$ cat config.mk
export PLATFORM = asap7
export DESIGN_NAME = bus_io_port
export DESIGN_NICKNAME = d
export VERILOG_FILES = /design/src/rtl/bus_io_port.sv
export SDC_FILE = /design/constraint.sdc
export NUM_CORES = 1
export LEC_CHECK = 0
export ABC_CLOCK_PERIOD_IN_PS = 600
export BUFFER_PORTS_ARGS = -buffer_cell BUFx2_ASAP7_75t_R
export CAP_MARGIN = 20
export CORE_ASPECT_RATIO = 2
export CORE_MARGIN = 2
export CORE_UTILIZATION = 42
export CORNER = TC
export CTS_BUF_LIST = BUFx2_ASAP7_75t_R BUFx4_ASAP7_75t_R BUFx8_ASAP7_75t_R
export DETAILED_ROUTE_END_ITERATION = 16
export GPL_ROUTABILITY_DRIVEN = 0
export PLACE_DENSITY_LB_ADDON = 0.1
export SLEW_MARGIN = 10
export SYNTH_ARGS = -nofsm -noshare
export SYNTH_HDL_FRONTEND = slang
export SYNTH_SLANG_ARGS = --single-unit
$ cat constraint.sdc
# times in ps, capacitances in fF
create_clock -name clk -period 600 [get_ports clk]
set_input_delay 120 -clock clk [delete_from_list [all_inputs] [get_ports clk]]
set_output_delay 120 -clock clk [all_outputs]
set_load 3 [all_outputs]
$ cat src/rtl/bus_io_port.sv
// CPU-bus I/O port: circular TX FIFO toward an external sink and a one-word RX holding register.
// Define IO_PORT_STATUS_EN to enable status-word reads through status_out.
module bus_io_port #(
    parameter int DEPTH = 4
) (
    input  logic        clk,
    input  logic        rst,
    input  logic [15:0] bus_in,
    input  logic        port_in,
    input  logic        port_out,
    input  logic        status_out,
    output logic [15:0] bus_out,
    output logic        bus_drive,
    output logic        wait_req,
    output logic [15:0] tx_data,
    output logic        tx_valid,
    input  logic        tx_ready,
    input  logic [15:0] rx_data,
    input  logic        rx_valid,
    output logic        rx_ready
);

    localparam int PW = $clog2(DEPTH);
    localparam int CW = 5;

    typedef enum logic {RX_EMPTY = 1'b0, RX_FULL = 1'b1} rx_state_e;

    logic [15:0]   mem_q [DEPTH];
    logic [PW-1:0] rd_ptr_q, wr_ptr_q;
    logic [CW-1:0] count_q, count_d;
    logic          ovf_q, ovf_d;
    logic [15:0]   rx_hold_q;
    rx_state_e     rx_state_q, rx_state_d;

    logic full, push, pop, drop, rd_sel, status_sel, rx_full, capture;

    assign full     = (count_q == CW'(DEPTH));
    assign tx_valid = (count_q != '0);
    assign tx_data  = mem_q[rd_ptr_q];
    assign wait_req = full;

    // A pop frees the head slot in the same edge, so a full FIFO may still accept a push.
    assign pop    = tx_valid & tx_ready;
    assign push   = port_in & (~full | pop);
    assign drop   = port_in & full & ~pop;
    assign rd_sel = port_out & ~port_in;

`ifdef IO_PORT_STATUS_EN
    assign status_sel = status_out & ~port_in & ~port_out;
`else
    logic unused_status;
    assign status_sel    = 1'b0;
    assign unused_status = status_out ^ ovf_q;
`endif

    always_comb begin
        count_d = count_q;
        unique case ({push, pop})
            2'b10:   count_d = count_q + CW'(1);
            2'b01:   count_d = count_q - CW'(1);
            default: count_d = count_q;
        endcase
    end

    // A drop in the same cycle as a status read must leave the flag set.
    always_comb begin
        ovf_d = ovf_q;
        if (status_sel) ovf_d = 1'b0;
        if (drop)       ovf_d = 1'b1;
    end

    always_ff @(posedge clk) begin
        if (!rst) begin
            rd_ptr_q  <= '0;
            wr_ptr_q  <= '0;
            count_q   <= '0;
            ovf_q     <= 1'b0;
            rx_hold_q <= '0;
        end else begin
            if (push)    wr_ptr_q  <= wr_ptr_q + PW'(1);
            if (pop)     rd_ptr_q  <= rd_ptr_q + PW'(1);
            if (capture) rx_hold_q <= rx_data;
            count_q <= count_d;
            ovf_q   <= ovf_d;
        end
    end

    always_ff @(posedge clk) begin
        if (rst && push) mem_q[wr_ptr_q] <= bus_in;
    end

    always_ff @(posedge clk) begin
        if (!rst) rx_state_q <= RX_EMPTY;
        else      rx_state_q <= rx_state_d;
    end

    always_comb begin
        rx_state_d = rx_state_q;
        unique case (rx_state_q)
            RX_EMPTY: if (rx_valid) rx_state_d = RX_FULL;
            RX_FULL:  if (rd_sel)   rx_state_d = RX_EMPTY;
            default:  rx_state_d = RX_EMPTY;
        endcase
    end

    always_comb begin
        rx_full   = (rx_state_q == RX_FULL);
        rx_ready  = (rx_state_q == RX_EMPTY);
        capture   = rx_ready & rx_valid;
        bus_drive = rd_sel | status_sel;
        bus_out   = 16'h0000;
        if (rd_sel) begin
            if (rx_full) bus_out = rx_hold_q;
        end else if (status_sel) begin
            bus_out = {ovf_q, rx_full, 9'b0, count_q};
        end
    end

endmodule

Word-level counts from Yosys, hierarchy flattened
Memory sizes are Yosys's and may differ from the RTL's. A register that Yosys moved wholly into a read port is not among the register bits.
Cells that the tools add are included.

word-level totals
  memories kept = 1
  output and inout bits = 36
  input port bits = 39
  logic and storage cells = 34
  bits in writable memories = 64
  register bits = 26

operators by class
  add/sub/neg operators = 4
  equal/unequal tests = 3
  reductions and logical operators = 3
  mux-type cells = 10
  bitwise gates (word level) = 8

memories
  memory  words  width  rd ports  clocked after Yosys merged registers in  write ports  RTL line  RTL
  mem_q   4      16     1         1                                        1            28        logic [15:0] mem_q [DEPTH];

operator list
  operator                                           number
  2-to-1 mux 16 bit                                  2
  case mux 5 bit (2 select lines)                    1
  adder 5 x 1 -> 5 bit (second input constant)       1
  == test 5 x 3 -> 1 bit (second input constant)     1
  nonzero test 5 bit                                 1
  subtractor 5 x 1 -> 5 bit (second input constant)  1
  adder 2 x 1 -> 2 bit (second input constant)       2
  bitwise AND 1 bit                                  4
  2-to-1 mux 1 bit                                   4
  2-to-1 mux 2 bit                                   2
  NOT 1 bit                                          3
  == test 2 x 1 -> 1 bit (second input constant)     1
  == test 2 bit (second input constant)              1
  case mux 1 bit (2 select lines)                    1
  nonzero test 2 bit                                 1
  logical AND 1 bit                                  1
  OR 1 bit                                           1

Depth between registers and ports, before layout
Gate-level depths: netlist (run 1).

  word-level depth = 7
  gate-level depth with buffers = 9
  depth with buffers taken out = 9

Least setup slack after synthesis (run 1)
Ideal clock, no wire load.

  path type = input to output
  start point = input port port_in
  end point = output port bus_out[10]
  buffers on the path = 1
  stages = 5
  required time = 480.0 ps
  slack = 200.8 ps
  data arrival time = 279.2 ps
  path through = INVx1 AND2x2 NAND2x1 BUFx3 NOR2x1

between the ends
  cells in the longest elaborated chain, start to end = 3

RTL lines
  what                 RTL line  RTL
  start: declaration   9         input logic port_in,
  NOT 1 bit            46        assign rd_sel = port_out & ~port_in;
  bitwise AND 1 bit    46
  named net bus_drive  13        output logic bus_drive,
  2-to-1 mux 16 bit    112       if (rd_sel) begin
  end: declaration     12        output logic [15:0] bus_out,

The timed path passes the listed nets, and every way through them passes these cells.

Worst setup path in the final report (run 1)
  start point = input port port_in
  end point = output port bus_out[13]

between the ends
  cells in the longest elaborated chain, start to end = 3

RTL lines
  what               RTL line
  NOT 1 bit          46
  bitwise AND 1 bit  46
  2-to-1 mux 16 bit  112

Every way passes these cells.

==> results of run 1 <==
stage by stage:
step | setup WS, ps | hold slack (ps) | area [um2]
3_3_place_gp | 132 | 65.4 | 69.6
2_1_floorplan | 201 | 64.3 | 62.9
4_1_cts | 126 | 65.2 | 71.3
6_report | 128 | 64.8 | 71.3
5_1_grt | 112 | 66.5 | 71.3
3_5_place_dp | 127 | 65.3 | 69.6
layout make-up:
cell class	instances	area [um2]	share of cell area, %
Clock buffer	12	1.34	1.88
Inverter	47	2.06	2.88
Tap cell	126	3.67	5.15
Clock inverter	4	0.292	0.409
Sequential cell	92	26.9	37.7
Timing Repair Buffer	75	5.50	7.71
Multi-Input combinational cell	314	31.6	44.3
cell usage after synthesis (all sizes together):
cell type and instances:
BUF 32, OR5 1, OA211 35, NAND3 2
AND3 3, NAND2 85, OR4 4, AOI21 16
OA21 64, AND4 3, OR2 2, AND5 2
XOR2 1, INV 47, OR3 18, NOR2 20
NOR3 3, AOI211 2, OAI21 3, AO21 36
AO211 3, AND2 9, FA 2, DFFHQN 92
routing by layer:
metal	track usage (%)	vias up
M4	2.52	56
M7	0	-
M1	-	1731
M6	0	0
M3	12.0	191
M5	2.77	4
M2	10.6	2285
critical path, delay by kind of cell:
kind                   cells  cell delay, ps
buffers and inverters      3              84
AND/OR/NAND/NOR            3             140
how the worst max path moves through the flow:
stage | depth (start not counted) | end | startpoint | slack (ps)
detailed placement | 6 | bus_out[7] | port_in | 127
global placement | 6 | bus_out[11] | port_in | 132
global route | 6 | bus_out[5] | port_in | 112
CTS | 6 | bus_out[4] | port_in | 126
finish | 6 | bus_out[13] | port_in | 128
floorplan | 5 | bus_out[10] | port_in | 201
flip-flops by register name, indices dropped and copies added, names as in the netlist, named ones only:
signal / count
rx_hold_q: 16
rd_ptr_q: 2
rx_full: 1
count_q: 5
wr_ptr_q: 2
mem_q: 64
logic make-up (layout without fill, tap and decap cells):
logic type | count (synthesis) | after routing | synth area share, %
adder cells (fa/ha/maj) | 2 | 2 | 0.649
AND/OR/NAND/NOR | 152 | 152 | 22.2
flip-flops | 92 | 92 | 42.6
AO/OA/AOI/OAI | 159 | 159 | 27.1
buffers and inverters | 79 | 138 | 7.18
XOR/XNOR | 1 | 1 | 0.255
where the power goes:
part,total (mW),internal (mW),switching [mW]
logic,0.335,0.182,0.153
clock network,0.103,0.0424,0.0608
registers,0.347,0.296,0.0509
total,0.785,0.520,0.264
==> results.cfg, run 1 <==
[synthesis]
postSynthCellCount = 485
synth_area_um2 = 62.9
synth_area_per_cell_um2 = 0.130
synth_top_area_share_pct = 42.6
ys_warn_count = 1
synth_largest_area_cell = DFFHQNx1
ys_ff_latch = 92
synthTopCellsByArea = DFFHQNx1 43%, NAND2x1 12%, OA21x2 10%
ys_seq_area_share_pct = 42.6
synth.distinct_cells = 28
synth_nets = 526

[grt]
grt_overflow = 0
track_usage_pct = 5.74
grt_max_degree = 65
grt_pass1_wl_um = 2010
grt_pass1_vias = 4016

[sta]
slew_headroom_pct = 16.5
fmax_ghz = 2.12
worst_pin_slew_ps = 267
setup_viol = 0
setup_tns_ps = 0
finalCritPeriodShare_pct = 78.6
fin_worst_skew_ps = 4.70
finalCriticalPeriod_ps = 472
slew_violations = 0
finalHoldViolCount = 0
rsz0062_at_grt = false

[finish]
fill_cells = 817
layout_common_cells = 90 x DFFHQNx1, 85 x NAND2x1, 74 x BUFx2
instances_no_fill = 670
final_util_pct = 48.8
diodes = 0
layout.cells.most_common = DFFHQNx1
layout-drive-gt1-share_pct = 38.2
area.growth.synth_to_final_pct = 13.3
nNetsFinal = 580

[setup_path]
cpMaxStageDelayCell = NAND2x1
reg2reg_to = count_q[3]
cp_cell_sequence = BUFx2, INVx1, AND2x2, NAND2x1, NOR2x1, BUFx2
cp_max_fo = 17
r2r_cells = 9
crit_type = in2out
crit_arrival_ps = 352
r2r_slack_ps = 194
crit_top_cell = BUFx2
r2r_start = count_q[0]
cp_data_required_time_ps = 480
cpPeakStageDelay_ps = 79
end_kind = output port
worstSetupStartpointType = primary input

[clock_tree]
cts_made_buffers = 9
cts_tree = built
cts_hold_buf = 0
clk_latency_ps = 66
cts_resized = 0
clock-sinks = 92
cts_buffer_depth = 2
clk_pin_slew_ps = 28
cts.htree.levels = 3
clock-root-buffer = BUFx4
post-cts-setup-buffers = 0

[place]
dp_cells = 654
portBuffers = 73
place_hpwl_um = 903

[drt]
detail_route.wl_per_cell_um = 1.92
dr_wl_m4_um = 113
vias = 4267
dr.first_iter.drc_count = 91
drt_first_pass_iters = 3
drt_wl_total_um = 1290
m2_length_um = 443
via_per_inst = 6.37
drtAntennaViolNets = 0
drc_errors = 0
m3WireLength_um = 650

[hold_path]
min_to = mem_q[3][14]
holdCritStartpoint = mem_q[3][14]
holdCritPathClass = reg2reg
whs_path_depth = 2

[floorplanning]
die_h_um = 21.3
die-area_um2 = 270
pin_count = 75
row_count = 63
start_util_pct = 43.1
core-area_um2 = 146
die_x_um = 12.7

[power]
leakage_nw = 55.2
vdd_drop_max_v = 0.00304
p_per_area_nw_per_um2 = 11000
totalPowerFinal_mw = 0.785

[flow_run]
maxCapViolCount = 0

[outcome]
status = finished clean
Note: power is estimated with default switching activity, not from simulation.
==> run 2, diff against run 1 <==
--- a/config.mk
+++ b/config.mk
@@ -5,7 +5,7 @@
 export SDC_FILE = /design/constraint.sdc
 export NUM_CORES = 1
 export LEC_CHECK = 0
-export ABC_CLOCK_PERIOD_IN_PS = 600
+export ABC_CLOCK_PERIOD_IN_PS = 410
 export BUFFER_PORTS_ARGS = -buffer_cell BUFx2_ASAP7_75t_R
 export CAP_MARGIN = 20
 export CORE_ASPECT_RATIO = 2
==> constraint.sdc (replaced) <==
# times in ps, capacitances in fF
create_clock -name clk -period 410 [get_ports clk]
set_input_delay 82 -clock clk [delete_from_list [all_inputs] [get_ports clk]]
set_output_delay 82 -clock clk [all_outputs]
set_load 3 [all_outputs]
==> run 2 against run 1 <==
Against the previous run: cell area rose by 1.8%; die area is the same; power up 48%; cell count is 1.5% higher; wire length is 0.47% higher; combinational power up 50%; hold slack got worse by 26 ps; global-route usage up 0.11 points; clock skew decreased by 0.57 ps; clock power up 56%.
==> results.cfg, run 2 (same netlist as run 1, synthesis figures left out) <==
[outcome]
status = finished clean

[setup_path]
worstSetupStartpointType = flip-flop
crit_type = reg2reg
end_kind = flip-flop
cp_max_fo = 5
r2r_cells = 9
cp_data_required_time_ps = 472
reg2reg_to = count_q[3]
crit_arrival_ps = 438
r2r_slack_ps = 33
r2r_start = count_q[0]

[drt]
drtAntennaViolNets = 0
drt_wl_total_um = 1290
dr.first_iter.drc_count = 103
vias = 4275
drt_first_pass_iters = 3
via_per_inst = 6.29
drc_errors = 0
detail_route.wl_per_cell_um = 1.90

[clock_tree]
clk_pin_slew_ps = 30
cts_buffer_depth = 2
cts.htree.levels = 3
clock-sinks = 92
cts_resized = 0
post-cts-setup-buffers = 0
cts_tree = built
clock-root-buffer = BUFx4
clk_latency_ps = 65
cts_hold_buf = 0
cts_made_buffers = 9

[finish]
nNetsFinal = 590
diodes = 0
largest_reg_flops = 64
layout_common_cells = 90 x DFFHQNx1, 85 x NAND2x1, 73 x BUFx2
regMostFlops = mem_q
layout.cells.most_common = DFFHQNx1
fin_area_um2 = 72.6
layout-drive-gt1-share_pct = 39.4
fill_cells = 821
reg_top3 = mem_q x64, rx_hold_q x16, count_q x5
area.growth.synth_to_final_pct = 15.4
instances_no_fill = 680

[floorplanning]
die-area_um2 = 270
pin_count = 75
die_h_um = 21.3
row_count = 63
start_util_pct = 43.1
die_x_um = 12.7
core-area_um2 = 146

[grt]
track_usage_pct = 5.86
grt_pass1_wl_um = 2080
grt_pass1_vias = 4216
grt_max_degree = 65
grt_overflow = 0

[place]
dpl-instance-area_um2 = 70.6
dp_cells = 664
place_hpwl_um = 924
place_ws_ps = 36.7
portBuffers = 73

[sta]
finalHoldViolCount = 0
worst_pin_slew_ps = 155
fmax_ghz = 2.66
fin_ws_ps = 33.4
rsz0062_at_grt = false
finalCritPeriodShare_pct = 91.9
finalCriticalPeriod_ps = 377
setup_tns_ps = 0
fin_worst_skew_ps = 4.14
slew_headroom_pct = 51.5
setup_viol = 0
slew_violations = 0

[hold_path]
holdCritPathClass = in2reg
holdCritStartpoint = bus_in[9]
min_to = mem_q[1][9]
whs_path_depth = 2

[power]
leakage_nw = 57.2
totalPowerFinal_mw = 1.16
p_per_area_nw_per_um2 = 16000
vdd_drop_max_v = 0.00412

[flow_run]
maxCapViolCount = 0
-- run 2: changes by cell type in the layout (fill, tap and decap cells not counted) --
cell          previous run  this run
INVx3                    2         0
CKINVDCx5p33             0         1
INVx2                    1         0
BUFx2                   74        73
INVx5                    0         2
BUFx3                    2        11
BUFx6f                   0         1
INVx6                    0         1
-- run 2: report_power, final --
group	leakage, nW	total, mW	internal (mW)	switching [mW]
logic	34.0	0.501	0.271	0.230
registers	21.0	0.502	0.433	0.0695
clock network	2.21	0.161	0.0638	0.0974
total	57.2	1.16	0.768	0.397
-- run 2: how the worst max path moves through the flow --
stage | depth (start not counted) | from | slack (ps) | end
6_report | 9 | count_q[0] | 33 | count_q[3]
4_1_cts | 9 | count_q[2] | 33 | count_q[3]
3_3_place_gp | 9 | count_q[2] | 39 | count_q[3]
3_5_place_dp | 9 | count_q[2] | 37 | count_q[3]
5_1_grt | 9 | count_q[2] | 18 | count_q[3]
2_1_floorplan | 9 | count_q[2] | 35 | count_q[3]
-- run 2: cell type report --
class                           count  area [um2]  share of cell area [%]
Clock buffer                       11        1.27                    1.75
Clock inverter                      5       0.729                    1.00
Inverter                           47        2.06                    2.83
Multi-Input combinational cell    314        31.6                    43.5
Sequential cell                    92        26.9                    37.0
Tap cell                          126        3.67                    5.06
Timing Repair Buffer               85        6.43                    8.86
-- run 2: worst max-delay path, cell delays in order (launching register included) --
cell and delay (ps):
DFFHQNx1 71, AND5x1 62, NOR3x1 33, FAx1 33, INVx1 23, FAx1 31
INVx1 22, OR4x1 46, AND5x1 29, AO21x1 21
-- run 2: routing by layer --
metal  global-route usage, %  vias up  wire length (um)
M1                         -     1751                 -
M2                      10.7     2309               440
M3                      12.7      161               673
M4                      2.86       54               118
M5                      2.14        0                60
M6                         0        0                 0
M7                         0        -                 0
-- run 2: per-stage QoR --
step	util, %	hold slack, ps
after floorplan	-	64.3
after global placement	48.3	65.5
after detailed placement	48.3	65.3
after CTS	49.7	36.7
after global routing	49.7	34.1
final	49.7	38.5
==> run 3, diff against run 2 <==
==> constraint.sdc (replaced) <==
# times in ps, capacitances in fF
create_clock -name clk -period 410 [get_ports clk]
set_input_delay 41 -clock clk [delete_from_list [all_inputs] [get_ports clk]]
set_output_delay 41 -clock clk [all_outputs]
set_load 3 [all_outputs]
==> run 3 against run 2 <==
Against the previous run: power is 1.7% lower; fmax is 0.15% lower; register-to-register slack about the same; sequential power is 1% higher; count of clock-buffer cells in the layout shrank 2; core utilization grew 0.98 points; cell area increased by 2.0%; first-iteration DRC count is 3.9% lower; clock skew rose by 0.56 ps; die area unchanged; critical path type unchanged.
==> results.cfg, run 3 (same netlist as run 1, synthesis figures left out) <==
[outcome]
status = finished clean

[setup_path]
crit_type = reg2reg
end_kind = flip-flop
r2r_cells = 9
worstSetupStartpointType = flip-flop
cp_data_required_time_ps = 471
r2r_start = count_q[2]
reg2reg_to = count_q[3]
r2r_slack_ps = 33
crit_arrival_ps = 438
cp_max_fo = 5

[sta]
worst_pin_slew_ps = 158
slew_violations = 0
fin_worst_skew_ps = 4.70
finalCritPeriodShare_pct = 92.0
setup_viol = 0
rsz0062_at_grt = false
slew_headroom_pct = 50.8
fin_ws_ps = 32.8
finalHoldViolCount = 0
finalCriticalPeriod_ps = 377
fmax_ghz = 2.65
setup_tns_ps = 0

[grt]
grt_overflow = 0
track_usage_pct = 5.80
grt_pass1_vias = 4251
grt_pass1_wl_um = 2060
grt_max_degree = 35

[drt]
drt_wl_total_um = 1300
drtAntennaViolNets = 0
detail_route.wl_per_cell_um = 1.84
drt_first_pass_iters = 3
via_per_inst = 6.23
vias = 4393
dr.first_iter.drc_count = 99
drc_errors = 0

[power]
p_per_area_nw_per_um2 = 15500
vdd_drop_max_v = 0.00404
leakage_nw = 58.0

[floorplanning]
die_x_um = 12.7
die_h_um = 21.3
pin_count = 75
row_count = 63
die-area_um2 = 270
core-area_um2 = 146
start_util_pct = 43.1

[clock_tree]
cts.htree.levels = 3
post-cts-setup-buffers = 0
clk_latency_ps = 65
cts_made_buffers = 9
clock-sinks = 92
clk_pin_slew_ps = 27
cts_tree = built
cts_buffer_depth = 2
cts_resized = 0
clock-root-buffer = BUFx4

[finish]
nNetsFinal = 616
area.growth.synth_to_final_pct = 17.6
reg_top3 = mem_q x64, rx_hold_q x16, count_q x5
diodes = 0
layout_common_cells = 104 x BUFx2, 90 x DFFHQNx1, 85 x NAND2x1
layout.cells.most_common = BUFx2
fin_area_um2 = 74.0
final_util_pct = 50.7
layout-drive-gt1-share_pct = 42.0
largest_reg_flops = 64
regMostFlops = mem_q

[place]
dpl-instance-area_um2 = 70.1
portBuffers = 73
place_hpwl_um = 918
place_ws_ps = 38.4

[hold_path]
min_to = rx_hold_q[2]
holdCritStartpoint = rx_data[2]
holdCritPathClass = in2reg
whs_path_depth = 2

[flow_run]
maxCapViolCount = 0
## run 3: cell types whose count changed in the layout (fill, tap and decap cells not counted), sizes merged
cell	previous run	this run
BUF	96	120
INV	51	52
## run 3: final cells by class
class / instances / area, um2
fillers: 807 / 72.0
repair buffers: 111 / 8.25
clock buffers: 9 / 0.919
clock inverters: 6 / 0.685
inverters: 47 / 2.06
well taps: 126 / 3.67
flip-flops and latches: 92 / 26.9
multi-input cells: 314 / 31.6
## run 3: where the power goes
part	total (mW)	switching (mW)	leakage [nW]	internal (mW)
Clock	0.139	0.0929	1.60	0.0462
Sequential	0.508	0.0753	21.0	0.433
Combinational	0.498	0.226	35.4	0.272
## run 3: what timing repair did
item	CTS	global route
endpoints found under the setup margin	0	0
hold endpoints to repair	39	18
hold buffers	15	16
## run 3: how the worst max path moves through the flow
stage	startpoint	endpoint	depth (start not counted)	slack, ps
floorplan	count_q[2]	count_q[3]	9	35
global placement	count_q[2]	count_q[3]	9	43
detailed placement	count_q[2]	count_q[3]	9	38
CTS	flip-flop	tx_data[14]	3	32
global route	flip-flop	tx_data[14]	3	17
finish	count_q[2]	count_q[3]	9	33
## run 3: metal layers
metal | routed length [um] | GRT usage [%] | part of all wire [%]
M7 | 0 | 0 | 0
M6 | 0 | 0 | 0
M5 | 55 | 2.26 | 4.2
M4 | 109 | 2.52 | 8.4
M3 | 685 | 12.5 | 53
M2 | 449 | 10.8 | 35
## run 3: worst max-delay path, cell delays in order, from the launching register on
cell and delay, ps:
DFFHQNx1 70, AND5x1 62, NOR3x1 33, FAx1 35, INVx1 23, FAx1 30, INVx1 22, OR4x1 46
AND5x1 29, AO21x1 22
## run 3: metrics by stage
step / power (mW) / cells / hold slack, ps
4_1_cts: 1.15 / 689 / 0.234
2_1_floorplan: 0.932 / 485 / 49.2
6_report: 1.14 / 705 / 5.50
5_1_grt: 1.19 / 705 / 1.21
3_3_place_gp: 1.01 / 659 / 65.5
3_5_place_dp: 1.02 / 659 / 65.2
